This design was run with modified .lib files in place of the original ASAP7 PDK's. Gate delays, capacitances and power were changed (see the excerpt below), so these are not the results of the original ASAP7. The PDK's .lef, .gds and wire RC files are unchanged.

==> src/rtl/reg_file_param.sv <==
// rtl/reg_file_param.sv - parametrised register file with write bypass, zero register and pending scoreboard
module reg_file_param #(
    parameter int DATA_W   = 16,
    parameter int ADDR_W   = 4,
    parameter int ZERO_REG = 1,
    parameter int BYPASS   = 1
) (
    input  logic              clk,
    input  logic              reset,
    input  logic              we,
    input  logic [ADDR_W-1:0] waddr,
    input  logic [DATA_W-1:0] wdata,
    input  logic              rsv,
    input  logic [ADDR_W-1:0] rsv_addr,
    input  logic [ADDR_W-1:0] rs1_addr,
    input  logic [ADDR_W-1:0] rs2_addr,
    output logic [DATA_W-1:0] rs1_data,
    output logic [DATA_W-1:0] rs2_data,
    output logic              rs1_busy,
    output logic              rs2_busy,
    output logic              any_pending
);

    localparam int DEPTH = 1 << ADDR_W;

    logic [DATA_W-1:0] rf [DEPTH];
    logic [DEPTH-1:0]  pending;
    logic [DEPTH-1:0]  pending_next;
    logic              wr_ok;
    logic              rsv_ok;

    assign wr_ok  = we  && !(ZERO_REG != 0 && waddr == '0);
    assign rsv_ok = rsv && !(ZERO_REG != 0 && rsv_addr == '0);

    // Reserve is applied after the write clear so a new producer wins a same-index collision.
    always_comb begin
        pending_next = pending;
        if (wr_ok) begin
            pending_next[waddr] = 1'b0;
        end
        if (rsv_ok) begin
            pending_next[rsv_addr] = 1'b1;
        end
    end

    always_ff @(posedge clk or negedge reset) begin
        if (!reset) begin
            for (int i = 0; i < DEPTH; i++) begin
                rf[i] <= '0;
            end
            pending <= '0;
        end else begin
            if (wr_ok) begin
                rf[waddr] <= wdata;
            end
            pending <= pending_next;
        end
    end

    always_comb begin
        rs1_data = rf[rs1_addr];
        rs1_busy = pending[rs1_addr];
        if (BYPASS != 0 && wr_ok && waddr == rs1_addr) begin
            rs1_data = wdata;
            rs1_busy = 1'b0;
        end
        if (ZERO_REG != 0 && rs1_addr == '0) begin
            rs1_data = '0;
            rs1_busy = 1'b0;
        end
    end

    always_comb begin
        rs2_data = rf[rs2_addr];
        rs2_busy = pending[rs2_addr];
        if (BYPASS != 0 && wr_ok && waddr == rs2_addr) begin
            rs2_data = wdata;
            rs2_busy = 1'b0;
        end
        if (ZERO_REG != 0 && rs2_addr == '0) begin
            rs2_data = '0;
            rs2_busy = 1'b0;
        end
    end

    // Registered state only: a same-cycle write does not drop any_pending early.
    assign any_pending = |pending;

endmodule

==> config.mk <==
export PLATFORM = asap7
export DESIGN_NAME = reg_file_param
export DESIGN_NICKNAME = d
export VERILOG_FILES = /design/src/rtl/reg_file_param.sv
export SDC_FILE = /design/constraint.sdc
export NUM_CORES = 1
export LEC_CHECK = 0
export BC_NLDM_LIB_FILES = /design/modified/asap7sc7p5t_AO_RVT_FF_nldm_211120.lib /design/modified/asap7sc7p5t_INVBUF_RVT_FF_nldm_220122.lib /design/modified/asap7sc7p5t_OA_RVT_FF_nldm_211120.lib /design/modified/asap7sc7p5t_SIMPLE_RVT_FF_nldm_211120.lib /design/modified/asap7sc7p5t_SEQ_RVT_FF_nldm_220123.lib
export BUFFER_PORTS_ARGS = -buffer_cell BUFx4_ASAP7_75t_R
export CAP_MARGIN = 40
export CORE_MARGIN = 1
export CORE_UTILIZATION = 27
export CORNER = BC
export CTS_BUF_LIST = BUFx8_ASAP7_75t_R
export CTS_CLUSTER_SIZE = 12
export DETAILED_ROUTE_END_ITERATION = 8
export GPL_TIMING_DRIVEN = 0
export REMOVE_ABC_BUFFERS = 1
export SETUP_SLACK_MARGIN = 30.0
export SYNTH_ARGS = -nofsm -noshare
export SYNTH_HDL_FRONTEND = slang
export SYNTH_SLANG_ARGS = --single-unit
==> constraint.sdc <==
# times in ps, capacitances in fF
create_clock -name clk -period 550 [get_ports clk]
set_input_delay 137.5 -clock clk [delete_from_list [all_inputs] [get_ports clk]]
set_output_delay 137.5 -clock clk [all_outputs]
set_load 2 [all_outputs]
==> asap7_excerpts/config.mk <==
# Some lines of asap7/config.mk
# The design's config.mk overrides what is set with ?=.
export DONT_USE_CELLS          = *x1p*_ASAP7* *xp*_ASAP7*
export DONT_USE_CELLS          += SDF* ICG*
export PLACE_DENSITY ?= 0.60
export MIN_ROUTING_LAYER       ?= M2
export MIN_CLK_ROUTING_LAYER   ?= M4
export MAX_ROUTING_LAYER       ?= M7
==> asap7_excerpts/tech.lef <==
# Some lines of asap7/lef/asap7_tech_1x_201209.lef
LAYER M1
  TYPE ROUTING ;
  DIRECTION VERTICAL ;
  PITCH 0.036 ;
  WIDTH 0.018 ;
END M1
LAYER M2
  TYPE ROUTING ;
  DIRECTION HORIZONTAL ;
  WIDTH 0.018 ;
  PITCH 0.045 0.036 ;
END M2
LAYER M3
  TYPE ROUTING ;
  DIRECTION VERTICAL ;
  PITCH 0.036 ;
  WIDTH 0.018 ;
END M3
LAYER M4
  TYPE ROUTING ;
  DIRECTION HORIZONTAL ;
  PITCH 0.048 ;
  WIDTH 0.024 ;
END M4
LAYER M5
  TYPE ROUTING ;
  DIRECTION VERTICAL ;
  PITCH 0.048 ;
  WIDTH 0.024 ;
END M5
LAYER M6
  TYPE ROUTING ;
  DIRECTION HORIZONTAL ;
  PITCH 0.064 ;
  WIDTH 0.032 ;
END M6
LAYER M7
  TYPE ROUTING ;
  DIRECTION VERTICAL ;
  PITCH 0.064 ;
  WIDTH 0.032 ;
  TYPE ROUTING ;
  DIRECTION VERTICAL ;
END M7
# Some lines of asap7/lef/asap7sc7p5t_28_R_1x_220121a.lef
SITE asap7sc7p5t
  CLASS CORE ;
  SIZE 0.054 BY 0.270 ;
END asap7sc7p5t
==> asap7_excerpts/setRC.tcl <==
# Some lines of asap7/setRC.tcl
# Resistance in kohm and capacitance in fF, per um of wire. Final timing uses extracted values instead.
set_layer_rc -layer M2 -resistance 4.62311E-02 -capacitance 1.84542E-01
set_layer_rc -layer M3 -resistance 3.63251E-02 -capacitance 1.53955E-01
set_layer_rc -layer M4 -resistance 2.03083E-02 -capacitance 1.89434E-01
set_layer_rc -layer M5 -resistance 1.93005E-02 -capacitance 1.71593E-01
set_layer_rc -layer M6 -resistance 1.18619E-02 -capacitance 1.76146E-01
set_layer_rc -layer M7 -resistance 1.25311E-02 -capacitance 1.47030E-01
set_wire_rc -signal -resistance 3.23151E-02 -capacitance 1.73323E-01
set_wire_rc -clock -resistance 5.13971E-02 -capacitance 1.44549E-01
==> asap7_excerpts/modified/cells.lib <==
/* modified .lib (not the original values) */
/* Excerpt of the modified library that the flow read. Cells: for some kinds of gate, the type with
   the most instances after synthesis of the first run. Some cells of the worst setup path after
   synthesis of the first run are included. Some of that path's arcs have their delay table, with
   only the index points near the path's slews and loads. Where several tables fit an arc's edges,
   the slowest sets its delay; tables that set no delay on this path are left out. The other tables
   are samples, cut to their first index points. Units and nominal conditions, the same in each
   file, are given once. Other cells, attributes and tables are omitted. */
/* /design/modified/asap7sc7p5t_AO_RVT_FF_nldm_211120.lib (modified) */
library (asap7sc7p5t_AO_RVT_FF_nldm_211120) {
  delay_model : table_lookup;
  capacitive_load_unit (1,ff);
  leakage_power_unit : "1pW";
  time_unit : "1ps";
  voltage_unit : "1V";
  nom_voltage : 0.77;
  lu_table_template (delay_template_7x7_x1) {
    variable_1 : input_net_transition;
    variable_2 : total_output_net_capacitance;
  }
  cell (AO21x1_ASAP7_75t_R) {
    area : 0.08748;
    leakage_power () {
      value : 135.325;
    }
    pin (Y) {
      direction : output;
      function : "(A1 * A2) + (B)";
      max_capacitance : 46.08;
      timing () {
        related_pin : "A1";
        timing_sense : positive_unate;
        timing_type : combinational;
        cell_rise (delay_template_7x7_x1) {
          index_1 ("5, 10");
          index_2 ("0.72, 1.44");
          values ( \
            "11.198, 13.2638", \
            "11.9953, 14.0645" \
          );
        }
      }
    }
    pin (A1) {
      direction : input;
      capacitance : 0.613808;
    }
    pin (A2) {
      direction : input;
      capacitance : 0.627831;
    }
    pin (B) {
      direction : input;
      capacitance : 0.628118;
    }
  }
}
/* /design/modified/asap7sc7p5t_INVBUF_RVT_FF_nldm_220122.lib (modified) */
library (asap7sc7p5t_INVBUF_RVT_FF_nldm_211120) {
  lu_table_template (delay_template_7x7_x1) {
    variable_1 : input_net_transition;
    variable_2 : total_output_net_capacitance;
  }
  cell (BUFx12f_ASAP7_75t_R) {
    area : 0.26244;
    pin (Y) {
      direction : output;
      function : "A";
      max_capacitance : 368.64;
      timing () {
        related_pin : "A";
        timing_sense : positive_unate;
        timing_type : combinational;
        cell_fall (delay_template_7x7_x1) {
          index_1 ("10, 20, 40");
          index_2 ("5.76, 11.52");
          values ( \
            "23.4146, 26.3691", \
            "28.5013, 31.4786", \
            "35.8691, 38.9989" \
          );
        }
      }
    }
    pin (A) {
      direction : input;
      capacitance : 3.2782;
    }
  }
  cell (BUFx2_ASAP7_75t_R) {
    area : 0.0729;
    leakage_power () {
      value : 163.52;
    }
    pin (Y) {
      direction : output;
      function : "A";
      max_capacitance : 92.16;
    }
    pin (A) {
      direction : input;
      capacitance : 0.727073;
    }
  }
  cell (INVx1_ASAP7_75t_R) {
    area : 0.04374;
    leakage_power () {
      value : 40.7702;
    }
    pin (Y) {
      direction : output;
      function : "!A";
      max_capacitance : 46.08;
      timing () {
        related_pin : "A";
        timing_sense : negative_unate;
        timing_type : combinational;
        cell_rise (delay_template_7x7_x1) {
          index_1 ("5, 10, 20");
          index_2 ("0.72, 1.44, 2.88");
          values ( \
            "6.74396, 9.30826, 14.3296", \
            "8.66312, 11.4919, 16.4905", \
            "11.3791, 15.1365, 21.0573" \
          );
        }
      }
    }
    pin (A) {
      direction : input;
      capacitance : 0.608507;
    }
  }
}
/* /design/modified/asap7sc7p5t_OA_RVT_FF_nldm_211120.lib (modified) */
library (asap7sc7p5t_OA_RVT_FF_nldm_211120) {
  lu_table_template (delay_template_7x7_x1) {
    variable_1 : input_net_transition;
    variable_2 : total_output_net_capacitance;
  }
  power_lut_template (power_template_7x7_x1) {
    variable_1 : input_transition_time;
    variable_2 : total_output_net_capacitance;
  }
  cell (OA211x2_ASAP7_75t_R) {
    area : 0.11664;
    leakage_power () {
      value : 135.14;
    }
    pin (Y) {
      direction : output;
      function : "(A1 * B * C) + (A2 * B * C)";
      max_capacitance : 92.16;
      timing () {
        related_pin : "A2";
        timing_sense : positive_unate;
        timing_type : combinational;
        cell_fall (delay_template_7x7_x1) {
          index_1 ("20, 40, 80");
          index_2 ("1.44, 2.88");
          values ( \
            "39.6589, 43.8106", \
            "48.0597, 52.1774", \
            "60.6007, 64.9709" \
          );
        }
      }
      timing () {
        related_pin : "C";
        timing_sense : positive_unate;
        timing_type : combinational;
        when : "(A1 * A2 * B)";
        cell_fall (delay_template_7x7_x1) {
          index_1 ("5, 10, 20, 40");
          index_2 ("1.44, 2.88, 5.76");
          values ( \
            "40.4441, 44.7717, 51.6471", \
            "42.7192, 47.0666, 53.9611", \
            "47.6074, 51.9621, 58.8341", \
            "58.1785, 62.5362, 69.3886" \
          );
        }
      }
      internal_power () {
        related_pin : "C";
        when : "(!A1 * A2 * B)";
        rise_power (power_template_7x7_x1) {
          index_1 ("5, 10, 20");
          index_2 ("1.44, 2.88, 5.76");
          values ( \
            "0.282989, 0.290387, 0.301773", \
            "0.280365, 0.287512, 0.298997", \
            "0.277107, 0.283146, 0.286668" \
          );
        }
      }
    }
    pin (A1) {
      direction : input;
      capacitance : 0.497873;
    }
    pin (A2) {
      direction : input;
      capacitance : 0.524785;
    }
    pin (B) {
      direction : input;
      capacitance : 0.402056;
    }
    pin (C) {
      direction : input;
      capacitance : 0.41148;
    }
  }
  cell (OA21x2_ASAP7_75t_R) {
    area : 0.10206;
    pin (Y) {
      direction : output;
      function : "(A1 * B) + (A2 * B)";
      max_capacitance : 92.16;
      timing () {
        related_pin : "A2";
        timing_sense : positive_unate;
        timing_type : combinational;
        cell_fall (delay_template_7x7_x1) {
          index_1 ("10, 20");
          index_2 ("1.44, 2.88");
          values ( \
            "27.249, 30.8756", \
            "31.7188, 35.3631" \
          );
        }
      }
    }
    pin (A1) {
      direction : input;
      capacitance : 0.568888;
    }
    pin (A2) {
      direction : input;
      capacitance : 0.596611;
    }
    pin (B) {
      direction : input;
      capacitance : 0.585415;
    }
  }
  cell (OA33x2_ASAP7_75t_R) {
    area : 0.1458;
    pin (Y) {
      direction : output;
      function : "(A1 * B1) + (A1 * B2) + (A1 * B3) + (A2 * B1) + (A2 * B2) + (A2 * B3) + (A3 * B1) + (A3 * B2) + (A3 * B3)";
      max_capacitance : 92.16;
      timing () {
        related_pin : "B1";
        timing_sense : positive_unate;
        timing_type : combinational;
        when : "(A1 * !A2 * !A3 * !B2 * !B3)";
        cell_fall (delay_template_7x7_x1) {
          index_1 ("5, 10, 20");
          index_2 ("1.44, 2.88");
          values ( \
            "38.9006, 43.8292", \
            "40.088, 45.0016", \
            "42.4005, 47.3117" \
          );
        }
      }
    }
    pin (A1) {
      direction : input;
      capacitance : 0.532249;
    }
    pin (A2) {
      direction : input;
      capacitance : 0.505454;
    }
    pin (A3) {
      direction : input;
      capacitance : 0.564459;
    }
    pin (B1) {
      direction : input;
      capacitance : 0.56381;
    }
    pin (B2) {
      direction : input;
      capacitance : 0.545939;
    }
    pin (B3) {
      direction : input;
      capacitance : 0.596973;
    }
  }
}
/* /design/modified/asap7sc7p5t_SIMPLE_RVT_FF_nldm_211120.lib (modified) */
library (asap7sc7p5t_SIMPLE_RVT_FF_nldm_250407) {
  lu_table_template (delay_template_7x7) {
    variable_1 : input_net_transition;
    variable_2 : total_output_net_capacitance;
  }
  power_lut_template (power_template_7x7) {
    variable_1 : input_transition_time;
    variable_2 : total_output_net_capacitance;
  }
  cell (AND2x2_ASAP7_75t_R) {
    area : 0.08748;
    cell_leakage_power : 102.356;
    leakage_power () {
      value : 102.356;
    }
    pin (Y) {
      direction : output;
      function : "(A * B)";
      max_capacitance : 92.16;
      timing () {
        related_pin : "A";
        timing_sense : positive_unate;
        timing_type : combinational;
        cell_rise (delay_template_7x7) {
          index_1 ("5, 10, 20");
          index_2 ("1.44, 2.88");
          values ( \
            "13.7802, 16.1398", \
            "14.7, 17.0573", \
            "16.3415, 18.7114" \
          );
        }
      }
    }
    pin (A) {
      direction : input;
      capacitance : 0.554216;
    }
    pin (B) {
      direction : input;
      capacitance : 0.565471;
    }
  }
  cell (NAND2x1_ASAP7_75t_R) {
    area : 0.08748;
    cell_leakage_power : 136.553;
    leakage_power () {
      value : 136.553;
    }
    pin (Y) {
      direction : output;
      function : "(!A) + (!B)";
      max_capacitance : 46.08;
      timing () {
        related_pin : "A";
        timing_sense : negative_unate;
        timing_type : combinational;
        cell_rise (delay_template_7x7) {
          index_1 ("5, 10, 20");
          index_2 ("0.72, 1.44");
          values ( \
            "7.21209, 9.0742", \
            "8.7364, 10.6096", \
            "11.4337, 13.6625" \
          );
        }
      }
      internal_power () {
        related_pin : "B";
        rise_power (power_template_7x7) {
          index_1 ("5, 10, 20");
          index_2 ("0.72, 1.44");
          values ( \
            "0.380718, 0.416248", \
            "0.347238, 0.378063", \
            "0.335401, 0.353842" \
          );
        }
      }
    }
    pin (A) {
      direction : input;
      capacitance : 1.0574;
    }
    pin (B) {
      direction : input;
      capacitance : 1.05894;
    }
  }
  cell (NOR2x1_ASAP7_75t_R) {
    area : 0.08748;
    cell_leakage_power : 53.2126;
    leakage_power () {
      value : 53.2126;
    }
    pin (Y) {
      direction : output;
      function : "(!A * !B)";
      max_capacitance : 46.08;
      timing () {
        related_pin : "A";
        timing_sense : negative_unate;
        timing_type : combinational;
        cell_rise (delay_template_7x7) {
          index_1 ("5, 10, 20");
          index_2 ("0.72, 1.44, 2.88");
          values ( \
            "6.79579, 8.68784, 12.3885", \
            "8.01646, 9.9689, 13.688", \
            "9.58907, 11.9169, 16.0495" \
          );
        }
      }
    }
    pin (A) {
      direction : input;
      capacitance : 1.15481;
    }
    pin (B) {
      direction : input;
      capacitance : 1.17044;
    }
  }
  cell (OR3x1_ASAP7_75t_R) {
    area : 0.08748;
    cell_leakage_power : 95.3768;
    leakage_power () {
      value : 95.3768;
    }
    pin (Y) {
      direction : output;
      function : "(A) + (B) + (C)";
      max_capacitance : 46.08;
      timing () {
        related_pin : "A";
        timing_sense : positive_unate;
        timing_type : combinational;
        cell_rise (delay_template_7x7) {
          index_1 ("5, 10, 20");
          index_2 ("0.72, 1.44");
          values ( \
            "16.7757, 20.271", \
            "19.1389, 22.6387", \
            "22.3668, 25.917" \
          );
        }
      }
    }
    pin (A) {
      direction : input;
      capacitance : 0.588326;
    }
    pin (B) {
      direction : input;
      capacitance : 0.551868;
    }
    pin (C) {
      direction : input;
      capacitance : 0.581641;
    }
  }
  cell (TIEHIx1_ASAP7_75t_R) {
    area : 0.04374;
    cell_leakage_power : 1.16754;
    leakage_power () {
      value : 1.16754;
    }
    pin (H) {
      direction : output;
      function : "1";
    }
  }
  cell (XNOR2x2_ASAP7_75t_R) {
    area : 0.16038;
    cell_leakage_power : 203.762;
    leakage_power () {
      value : 203.762;
    }
    pin (Y) {
      direction : output;
      function : "(A * B) + (!A * !B)";
      max_capacitance : 92.16;
      timing () {
        related_pin : "A";
        timing_sense : non_unate;
        timing_type : combinational;
        cell_rise (delay_template_7x7) {
          index_1 ("5, 10");
          index_2 ("1.44, 2.88");
          values ( \
            "24.2603, 26.9132", \
            "25.6121, 28.2713" \
          );
        }
      }
    }
    pin (A) {
      direction : input;
      capacitance : 1.158;
    }
    pin (B) {
      direction : input;
      capacitance : 1.08534;
    }
  }
}
/* /design/modified/asap7sc7p5t_SEQ_RVT_FF_nldm_220123.lib (modified) */
library (asap7sc7p5t_SEQ_RVT_FF_nldm_220123) {
  lu_table_template (delay_template_7x7) {
    variable_1 : input_net_transition;
    variable_2 : total_output_net_capacitance;
  }
  power_lut_template (passive_power_template_7x1) {
    variable_1 : input_transition_time;
  }
  cell (DFFASRHQNx1_ASAP7_75t_R) {
    area : 0.37908;
    leakage_power () {
      value : 331.768;
    }
    pin (QN) {
      direction : output;
      function : "IQN";
      max_capacitance : 46.08;
      timing () {
        related_pin : "CLK";
        timing_sense : non_unate;
        timing_type : rising_edge;
        cell_rise (delay_template_7x7) {
          index_1 ("5, 10, 20");
          index_2 ("0.72, 1.44, 2.88");
          values ( \
            "59.4797, 65.166, 74.5517", \
            "61.919, 67.6216, 77.0118", \
            "66.2785, 71.9818, 81.3712" \
          );
        }
      }
    }
    pin (CLK) {
      direction : input;
      capacitance : 0.472963;
      internal_power () {
        when : "(!D * !RESETN * !SETN * !QN)";
        rise_power (passive_power_template_7x1) {
          index_1 ("5, 10, 20");
          values ( \
            "0.511785, 0.50438, 0.497207" \
          );
        }
      }
    }
    pin (D) {
      direction : input;
      capacitance : 0.586023;
    }
    pin (RESETN) {
      direction : input;
      capacitance : 0.754734;
    }
    pin (SETN) {
      direction : input;
      capacitance : 1.09459;
    }
    ff (IQN,IQNN) {
      clear : "!SETN";
      clocked_on : "CLK";
      next_state : "!D";
      preset : "!RESETN";
    }
  }
}
The following results are with the modified .lib, not the original.
* Use of the excerpt's cells after synthesis of the first run
** Cells by type
- NAND2x1 :: count 266, total area 23.270 um2
- DFFASRHQNx1 :: count 255, total area 96.665 um2
- OA211x2 :: count 239, total area 27.877 um2
- AO21x1 :: count 230, total area 20.120 um2
- NOR2x1 :: count 222, total area 19.421 um2
- INVx1 :: count 175, total area 7.654 um2
- BUFx2 :: count 144, total area 10.498 um2
- OA21x2 :: count 81, total area 8.267 um2
- OR3x1 :: count 41, total area 3.587 um2
- OA33x2 :: count 34, total area 4.957 um2
- AND2x2 :: count 16, total area 1.400 um2
- XNOR2x2 :: count 8, total area 1.283 um2
- BUFx12f :: count 2, total area 0.525 um2
- TIEHIx1 :: count 1, total area 0.044 um2
- types not in the excerpt (15) :: count 125, total area 14.565 um2
- total :: count 1839, total area 240.133 um2

* Worst setup path after synthesis of the first run, arc by arc
Ideal clock, no wire load.
** Launch
- Path type :: input-to-output
- Input arrival :: 137.5 ps
** Arcs
- BUFx6f :: timing arc A->Y, edge in and out fall->fall, input transition 0.0 ps, load capacitance 9.99 fF, arc delay 23.0 ps, output arrival 160.5 ps
- BUFx12f :: timing arc A->Y, edge in and out fall->fall, input transition 20.0 ps, load capacitance 8.30 fF, arc delay 29.8 ps, output arrival 190.3 ps
- BUFx2 :: timing arc A->Y, edge in and out fall->fall, input transition 13.7 ps, load capacitance 5.25 fF, arc delay 36.4 ps, output arrival 226.7 ps
- OA211x2 :: timing arc A2->Y, edge in and out fall->fall, input transition 27.3 ps, load capacitance 0.56 fF, arc delay 40.2 ps, output arrival 266.8 ps
- OA33x2 :: timing arc B1->Y, edge in and out fall->fall, input transition 13.6 ps, load capacitance 0.40 fF, arc delay 37.4 ps, output arrival 304.2 ps
- OA211x2 :: timing arc C->Y, edge in and out fall->fall, input transition 13.9 ps, load capacitance 0.60 fF, arc delay 42.1 ps, output arrival 346.3 ps
- OA21x2 :: timing arc A2->Y, edge in and out fall->fall, input transition 13.6 ps, load capacitance 2.00 fF, arc delay 30.3 ps, output arrival 376.6 ps
** At the end point
- Arrival :: 376.6 ps
- Data required time :: 412.5 ps
- Path slack :: 35.9 ps

The following results are with the modified .lib, not the original.
==> metrics.csv, run 1 <==
metric,value,unit
outcome,"complete, but fails checks",
violations,negative setup slack,
dieArea,0.001013,sq mm
grt_max_degree,88,
postSynthCellCount,1839,
stdcell_count,2412,
timing.slew.headroom,28.56,%
antenna-diode-count,0,
track_usage,8.762,%
layout_worst_path_cycle_share,114.3,%
drt_wl_total,7.607,mm
htreeDepth,1,
finalWorstSetupSlack,-78.59,ps
hpwl,4.151,mm
iter_0_drt_violations,491,
global_route.overflow_total,0,
placed_cells,2299,
tightestPinTransition,228.6,ps
maxCapViolCount,0,
timing.critical_path.from_type,primary input,
layout.cells.most_common_list,"NAND2x1_ASAP7_75t_R (263), DFFASRHQNx1_ASAP7_75t_R (255), TIEHIx1_ASAP7_75t_R (255)",
tritoncts,built,
synth.avg_cell_area,0.1306,sq um
power.leakage,244.8,nW
die_h,31.82,um
drt_pre_antenna_iters,6,
ctsRootBufferMaster,BUFx8_ASAP7_75t_R,
cp.arrival,491,ps
remaining_drc_errors,0,
critPathRequiredTime,413,ps
type_of_the_setup_path_with_the_least_slack,primary input to output pin,
routed_wire_length_per_instance,3.154,um
synth_seq_cells,255,
cts.sink_count,255,
finalWeightedCongestion,0.5485,
timing.critical_path.slowest_stage_cell,OA211x2_ASAP7_75t_R,
io_pins,71,
synth_cell_type_count,29,
final_net_count,2160,
setup-violations-final,34,
grt_setup_unrepaired,true,
critPathMaxStageDelay,45,ps
fin_skew,0,ps
antenna_violating_nets_post_route,0,
synth_sequential_area_ratio,40.26,%
worstPathCellList,BUFx12f > BUFx16f > BUFx24 > BUFx24 > INVx13 > BUFx12f > OA211x2 > OA33x2 > OA211x2 > OA21x2 > BUFx6f,
worst-path-max-fanout,8,
area.growth.synth_to_final,19.13,%
netlist_area,240.1,sq um
detailroute.via_count,19580,
hold_path.class,primary input to async pin,
slew_violations,0,
clkSlewWorstSetupHoldPaths,21,ps
final_common_cell,NAND2x1_ASAP7_75t_R,
grt_pass1_vias,16960,
cts_hold_repair.buffers,0,
numCtsBuffers,27,
layout-drive-gt1-share,29.26,%
achievable_freq,1591,MHz
initial_utilization,27.17,%
layout_min_cycle_time,628.6,ps
clk_path_buf_depth,3,
power_density,10440,mW/mm^2
critical_path.endpoint_type,output pin,
postSynth.asyncResetShare,100.0,%
finalHoldViolations,0,
ys_dominant_reg_cell,DFFASRHQNx1_ASAP7_75t_R,
worst_ir_drop_vdd,2.416,mV
grt_first_pass_wirelength,10.76,mm
final_util,32.37,%
synthesis_warnings,1,
number_of_vias_per_cell,8.119,
portBuffers,70,
insertion_delay,122,ps
core_area,883.7,sq um
placement_rows,110,
chipWidth,31.82,um
-- layer usage --
| layer | routed length [um] | vias to the layer above | part of all wire, % | global-route usage [%] |
|---|---|---|---|---|
| M1 | - | 6628 | - | - |
| M2 | 2458 | 11190 | 32 | 18.48 |
| M3 | 3972 | 1543 | 52 | 19.49 |
| M4 | 908 | 206 | 12 | 2.366 |
| M5 | 227 | 13 | 3.0 | 1.813 |
| M6 | 5 | 8 | 0.066 | 0.03080 |
| M7 | 35 | - | 0.46 | 0.3086 |
-- repair_timing --
item / CTS / global route
cloned: 35 / 4
pin swaps: 80 / 12
endpoints found under the hold margin: 0 / 0
endpoints found under the setup margin: 34 / 34
gates resized for setup: 168 / 3
setup buffers: 32 / 1
-- cell usage after synthesis (all sizes together) (3+ instances only) --
library cell | n | share of area [%]
OR2 | 30 | 1.1
AO21 | 230 | 8.4
OA33 | 34 | 2.1
OAI22 | 12 | 0.73
OA21 | 81 | 3.4
OR3 | 41 | 1.5
INV | 176 | 3.2
AND2 | 16 | 0.58
OA211 | 239 | 12
NOR2 | 222 | 8.1
AND4 | 8 | 0.34
DFFASRHQN | 255 | 40
AO32 | 3 | 0.15
AND3 | 8 | 0.29
BUF | 170 | 5.6
XNOR2 | 8 | 0.53
NAND2 | 266 | 9.7
AO221 | 30 | 1.8
-- flip-flops by register name (all words and copies together) (netlist names) --
register  flops
rf          240
pending      15
-- area by class of cell --
cell class	instances	area [sq um]
timing repair inverter	6	0.8311
tie	255	11.15
sequential	255	96.67
clock inverter	10	0.7436
timing repair buffer	166	32.31
multi-input combinational	1237	122.5
clock buffer	31	5.424
inverter	176	8.398
fill	4038	597.6
tap	276	8.048
-- final timing paths --
path | slack [ps] | startpoint | end | depth (start not counted)
min reg2reg | 68 | pending[2] | pending[2] | 1
min | 6 | reset | rf[8] | 1
max reg2reg | 400 | pending[7] | pending[7] | 1
max | -79 | rs2_addr[1] | rs2_data[13] | 11
max in group asynchronous | 315 | reset | rf[180] | 3
min in group clk | 40 | rsv_addr[3] | pending[12] | 2
-- per-stage QoR --
step,area [sq um],setup slack (ps),power [mW],setup TNS [ps],hold slack [ps]
final,286.1,-78.59,2.986,-1981,5.762
after global routing,286.1,-82.52,3.055,-2162,1.662
after CTS,285.5,-71.96,2.977,-1825,2.465
after detailed placement,262.5,-269.0,2.399,-7423,66.35
after global placement,253.0,-482.5,2.415,-15399,66.14
after floorplan,237.8,35.93,2.194,0,63.12
-- critical path: cells and delay by family --
kind | cells | cell delay, ps
AOI/OAI and AO/OA | 4 | 160
buffers and inverters | 7 | 178
-- where the power goes --
part	internal (mW)	leakage [nW]	total, mW	switching (mW)
clock network	0.279	9.27	0.529	0.249
registers	1.30	52.8	1.47	0.175
logic	0.623	183	0.987	0.364
-- cells by family (layout without fill, tap and decap cells) --
group,Yosys count,count (layout),share of synthesized area [%]
compound gates,634,634,28.61
buf+inv,346,389,8.822
xor+xnor,8,8,0.5343
flops,255,255,40.26
other cells,1,255,0.01821
simple gates,595,595,21.76
Power figures use the tool's default switching activity.
==> inputs of run 2 (changes only) <==
- CORE_MARGIN: 1 -> 1.2
- clock period: 550 -> 700 ps (I/O delays scaled with it)
The following results are with the modified .lib, not the original.
==> metrics.csv, run 2 (synthesized netlist as in run 1, its figures left out) <==
metric,value,unit,change
outcome,"complete, but fails checks",,
violations,negative setup slack,,
layout_worst_path_cycle_share,104.6,%,
hold_path.class,primary input to async pin,,
final-seq-area,96.67,sq um,unchanged
iter_0_drt_violations,506,,+3.1%
drt_pre_antenna_iters,4,,-2
totalPowerFinal,2.304,mW,-23%
placement_rows,109,,-0.91%
detailed_routed_wire_length_on_m3,3.710,mm,-6.6%
routed_wire_length_per_instance,3.198,um,+1.4%
portBuffers,70,,unchanged
global_route.usage.m4,2.518,%,+0.15 points
power.leakage,236.2,nW,-3.5%
grt_max_degree,92,,+4.5%
clkSlewWorstSetupHoldPaths,22,ps,about the same
htreeDepth,1,,unchanged
area.growth.synth_to_final,17.08,%,
ctsRootBufferMaster,BUFx8_ASAP7_75t_R,,
max_flop_register,rf,,
remaining_drc_errors,0,,unchanged
critPathRequiredTime,525,ps,+113 ps
insertion_delay,122,ps,about the same
antenna_violating_nets_post_route,0,,unchanged
fin_skew,0,ps,unchanged
startpoint,rs2_addr[1],,
reg2reg_setup_slack,550,ps,+150 ps
type_of_the_setup_path_with_the_least_slack,primary input to output pin,,
dieArea,0.001038,sq mm,+2.5%
reg2reg_depth,2,,+1
detailroute.via_count,19540,,-0.20%
track_usage,8.525,%,-0.24 points
antenna-diode-count,0,,unchanged
worst-path-max-fanout,6,,-2
setup-violations-final,31,,-8.8%
drt_wl_total,7.653,mm,+0.60%
tritoncts,built,,
cp.arrival,557,ps,+66 ps
finalWeightedCongestion,0.5463,,-0.40%
multi_input_comb_area,122.4,sq um,about the same
chipWidth,32.22,um,+1.3%
io_pins,71,,unchanged
reg.largest.list,"rf (240), pending (15)",,
num-fill-cells,3977,,-1.5%
clk_path_buf_depth,3,,unchanged
cts_hold_repair.buffers,0,,unchanged
grt_pass1_vias,16870,,-0.55%
initial_utilization,27.42,%,+0.25 points
finalHoldViolations,0,,unchanged
grt_util_m3,17.45,%,-2.0 points
tightestPinTransition,204.7,ps,-23.91 ps
timing.critical_path.from_type,primary input,,
stdcell_count,2393,,-0.79%
number_of_vias_per_cell,8.167,,+0.59%
core_area,875.7,sq um,-0.91%
placed_cells,2297,,-0.087%
slew_violations,0,,unchanged
hpwl,4.219,mm,+1.6%
rr_startpoint,rf[0],,
grt_setup_unrepaired,true,,
m4_length,1.088,mm,+20%
worst_ir_drop_vdd,2.527,mV,+4.6%
cts.sink_count,255,,unchanged
die_h,32.22,um,+1.3%
achievable_freq,1366,MHz,
layout-drive-gt1-share,28.44,%,-0.82 points
grt_first_pass_wirelength,10.80,mm,+0.38%
final_common_cell,NAND2x1_ASAP7_75t_R,,
use_m2,19.95,%,+1.5 points
maxCapViolCount,0,,unchanged
numCtsBuffers,26,,-3.7%
layout.cells.most_common_list,"NAND2x1_ASAP7_75t_R (265), DFFASRHQNx1_ASAP7_75t_R (255), TIEHIx1_ASAP7_75t_R (255)",,
layout_min_cycle_time,732.1,ps,
power_density,8193,mW/mm^2,-22%
number_of_flip_flops_in_the_largest_register,240,,unchanged
wl_on_m2,2.624,mm,+6.8%
final_net_count,2141,,-0.88%
finalWorstSetupSlack,-32.09,ps,+46.50 ps
global_route.overflow_total,0,,unchanged
busiest_layer,M2,,
timing.slew.headroom,36.03,%,+7.5 points
critical_path.endpoint_type,output pin,,
-- run 2: cell types whose count changed in the layout (fill, tap and decap cells not counted), moves of 2 or more --
cell	before	now
BUFx8_ASAP7_75t_R	38	30
INVx6_ASAP7_75t_R	3	0
INVx13_ASAP7_75t_R	4	0
INVx1_ASAP7_75t_R	179	183
BUFx16f_ASAP7_75t_R	18	22
NAND2x2_ASAP7_75t_R	3	1
BUFx6f_ASAP7_75t_R	41	22
BUFx12f_ASAP7_75t_R	20	12
INVx2_ASAP7_75t_R	2	5
NAND2x1_ASAP7_75t_R	263	265
BUFx4f_ASAP7_75t_R	1	7
INVx8_ASAP7_75t_R	2	0
BUFx4_ASAP7_75t_R	38	48
-- run 2: metal layers --
| metal | share of wire [%] | vias to the layer above |
|---|---|---|
| M4 | 14 | 176 |
| M5 | 2.9 | 6 |
| M2 | 34 | 11090 |
| M1 | - | 6593 |
| M3 | 48 | 1680 |
| M6 | 0.091 | 2 |
| M7 | 0.039 | - |
-- run 2: where the power goes --
group / leakage [nW] / switching, mW / internal, mW
sequential: 52.8 / 0.137 / 1.02
clock: 8.15 / 0.194 / 0.193
combinational: 175 / 0.281 / 0.479
-- run 2: per-stage QoR --
| step | cell area [sq um] | worst slack, ps | hold WS (ps) | TNS (ps) | util, % |
|---|---|---|---|---|---|
| 6_report | 281.1 | -32.09 | 45.32 | -547.9 | 32.11 |
| 2_1_floorplan | 237.8 | 110.9 | 63.12 | 0 | - |
| 4_1_cts | 279.5 | -28.46 | 43.02 | -375.4 | 31.92 |
| 3_5_place_dp | 262.1 | -215.0 | 67.55 | -5813 | 29.94 |
| 5_1_grt | 281.1 | -41.05 | 41.06 | -749.4 | 32.11 |
| 3_3_place_gp | 252.9 | -403.3 | 66.41 | -12953 | 28.88 |
-- run 2: final timing paths --
check                              end
hold / removal                   rf[8]
hold reg to reg             pending[8]
min in group clk            pending[8]
max in group asynchronous      rf[167]
setup reg to reg                 rf[0]
setup / recovery           rs2_data[4]
-- run 2: critical path, stage by stage --
cell and delay [ps]:
BUFx12f_ASAP7_75t_R 17, BUFx24_ASAP7_75t_R 31, BUFx24_ASAP7_75t_R 32, BUFx24_ASAP7_75t_R 34
INVx11_ASAP7_75t_R 9, BUFx12f_ASAP7_75t_R 27, BUFx4f_ASAP7_75t_R 32, OA211x2_ASAP7_75t_R 42
OR3x1_ASAP7_75t_R 36, OA211x2_ASAP7_75t_R 45, OA21x2_ASAP7_75t_R 33, BUFx6f_ASAP7_75t_R 27
-- run 2: layout make-up --
type	instances	share of cell area (%)
clock inverters	16	0.2749
repair buffers	154	10.38
flip-flops and latches	255	34.38
multi-input cells	1237	43.53
inverters	176	2.956
tie cells	255	3.967
clock buffers	27	1.680
well taps	273	2.832
-- run 2: timing repair --
action                     CTS  global route
resized for setup           87             4
setup endpoints to repair   34            34
cloned                      27             5
pin swaps                   28            12
setup buffers               20             1
==> inputs of run 3 (changes only) <==
- BUFFER_PORTS_ARGS: -buffer_cell BUFx4_ASAP7_75t_R -> not set
- DONT_BUFFER_PORTS: not set -> 1
The following results are with the modified .lib, not the original.
==> metrics.csv, run 3 (synthesized netlist as in run 1, its figures left out) <==
metric,value,unit,change
clkPwrFrac,17.8,%,+1.0 points
num-fill-cells,3978,,+0.025%
chipWidth,32.22,um,unchanged
number_of_flip_flops_in_the_largest_register,240,,unchanged
final_common_cell,NAND2x1_ASAP7_75t_R,,
grt_first_pass_wirelength,9.696,mm,-10%
finalWeightedCongestion,0.5444,,-0.35%
antenna_violating_nets_post_route,0,,unchanged
number_of_vias_per_cell,8.074,,-1.1%
postCtsSetupRepairBufs,0,,-100%
tightestPinTransition,385.8,ps,+181.1 ps
power_density,8499,mW/mm^2,+3.7%
drt_wl_total,6.691,mm,-13%
antenna-diode-count,0,,unchanged
global_route.overflow_total,0,,unchanged
area.growth.synth_to_final,6.296,%,
power_switching,0.5362,mW,-13%
reg2reg_depth,2,,unchanged
finalWorstSetupSlack,-54.67,ps,-22.59 ps
hold_path.class,primary input to async pin,,
timing.slew.headroom,-20.56,%,-57 points
maxCapViolCount,0,,unchanged
fin_skew,0,ps,unchanged
core_area,875.7,sq um,unchanged
grt_max_degree,256,,+180%
remaining_drc_errors,0,,unchanged
portBuffers,0,,-100%
drt_pre_antenna_iters,5,,+1
critPathRequiredTime,525,ps,about the same
detailroute.via_count,18210,,-6.8%
routed_wire_length_per_instance,2.966,um,-7.3%
power.combinational.fraction,28.9,%,-4.1 points
timing.critical_path.from_type,primary input,,
power_report.internal_total,1.633,mW,-3.4%
layout-drive-gt1-share,23.45,%,-5.0 points
type_of_the_setup_path_with_the_least_slack,primary input to output pin,,
track_usage,7.535,%,-0.99 points
max_flop_register,rf,,
wl_on_m2,2.345,mm,-11%
numCtsBuffers,26,,unchanged
clkSlewWorstSetupHoldPaths,22,ps,about the same
crit_top_cell,OA211x2_ASAP7_75t_R,,
m4_length,827,um,-24%
dieArea,0.001038,sq mm,unchanged
die_h,32.22,um,unchanged
worstPathCellList,OA211x2 > OA33x2 > OA211x2 > OA21x2,,
worst_ir_drop_vdd,2.515,mV,-0.49%
holdWs,28.68,ps,-16.64 ps
layout_min_cycle_time,754.7,ps,+22.59 ps
insertion_delay,121,ps,about the same
worst-path-max-fanout,163,,+157
critical_path.endpoint_type,output pin,,
finalHoldViolations,0,,unchanged
initial_utilization,27.42,%,unchanged
detailed_routed_wire_length_on_m3,3.280,mm,-12%
htreeDepth,1,,unchanged
achievable_freq,1325,MHz,-3.0%
placement.setup.worst_slack,-71.43,ps,+143.5 ps
reg.largest.list,"rf (240), pending (15)",,
clk_path_buf_depth,3,,unchanged
slew_violations,74,,+74
setup-violations-final,21,,-32%
cts.sink_count,255,,unchanged
hpwl,3.861,mm,-8.5%
power.leakage,189.4,nW,-20%
outcome,"complete, but fails checks",,
critPathMaxStageDelay,154,ps,+109 ps
timing.critical_path.slowest_stage_cell,OA211x2_ASAP7_75t_R,,
p_sw_share,24.72,%,-1.9 points
final_util,29.15,%,-3.0 points
grt_setup_unrepaired,true,,
layout_worst_path_cycle_share,107.8,%,+3.2 points
ctsRootBufferMaster,BUFx8_ASAP7_75t_R,,
iter_0_drt_violations,562,,+11%
layout.cells.most_common_list,"NAND2x1_ASAP7_75t_R (266), DFFASRHQNx1_ASAP7_75t_R (255), TIEHIx1_ASAP7_75t_R (255)",,
reg2reg_setup_slack,553,ps,+3 ps
violations,"max-slew violations, negative setup slack",,
grt_pass1_vias,16030,,-5.0%
tritoncts,built,,
cp.arrival,580,ps,+23 ps
io_pins,71,,unchanged
power_frac_seq,53.3,%,+3.1 points
placement_rows,109,,unchanged
final_net_count,2004,,-6.4%
==> run 3: timing repair <==
item,CTS,global route
hold buffers,0,0
setup endpoints to repair,34,29
gates resized for setup,11,10
pin swaps,0,9
gates cloned,0,0
endpoints found under the hold margin,0,0
==> run 3: layout make-up <==
type | count | area [sq um] | share of cell area [%]
clock buffers | 27 | 4.724 | 1.851
repair buffers | 17 | 3.324 | 1.302
inverters | 176 | 8.398 | 3.290
flip-flops and latches | 255 | 96.67 | 37.87
multi-input cells | 1237 | 122.3 | 47.90
clock inverters | 16 | 0.7727 | 0.3027
tie cells | 255 | 11.15 | 4.370
well taps | 273 | 7.961 | 3.119
==> run 3: layer usage <==
layer | GRT usage [%] | share of wire, %
M2 | 16.93 | 35
M3 | 15.84 | 49
M4 | 2.145 | 12
M5 | 1.640 | 3.5
M6 | 0 | 0
M7 | 0 | 0
==> run 3: critical path, delay by kind of cell <==
family	cells	cell delay, ps
AO/OA/AOI/OAI	4	282
==> run 3: path summary, 6_finish.rpt <==
check	from	to
setup reg to reg	rf[0]	rf[0]
max in group asynchronous	reset	rf[10]
setup / recovery	rs2_addr[0]	rs2_data[0]
hold reg to reg	pending[8]	pending[8]
min in group clk	wdata[6]	rf[6]
hold / removal	reset	rf[8]
==> run 3: stage by stage <==
| step | total power, mW | setup TNS (ps) | instances | cell area, sq um |
|---|---|---|---|---|
| 2_1_floorplan | 1.724 | 0 | 1923 | 237.8 |
| 3_3_place_gp | 1.786 | -2447 | 2196 | 245.7 |
| 3_5_place_dp | 1.793 | -1129 | 2213 | 248.8 |
| 4_1_cts | 2.163 | 0 | 2256 | 254.5 |
| 5_1_grt | 2.220 | 0 | 2256 | 255.3 |
| 6_report | 2.169 | -348.2 | 2256 | 255.3 |
==> run 3: power groups by stage <==
stage                     Sequential, mW  Clock (mW)  Combinational, mW
after floorplan                     1.16           0              0.560
after global placement              1.18           0              0.609
after detailed placement            1.18           0              0.614
after CTS                           1.16       0.390              0.617
after global routing                1.16       0.408              0.648
final                               1.16       0.386              0.627
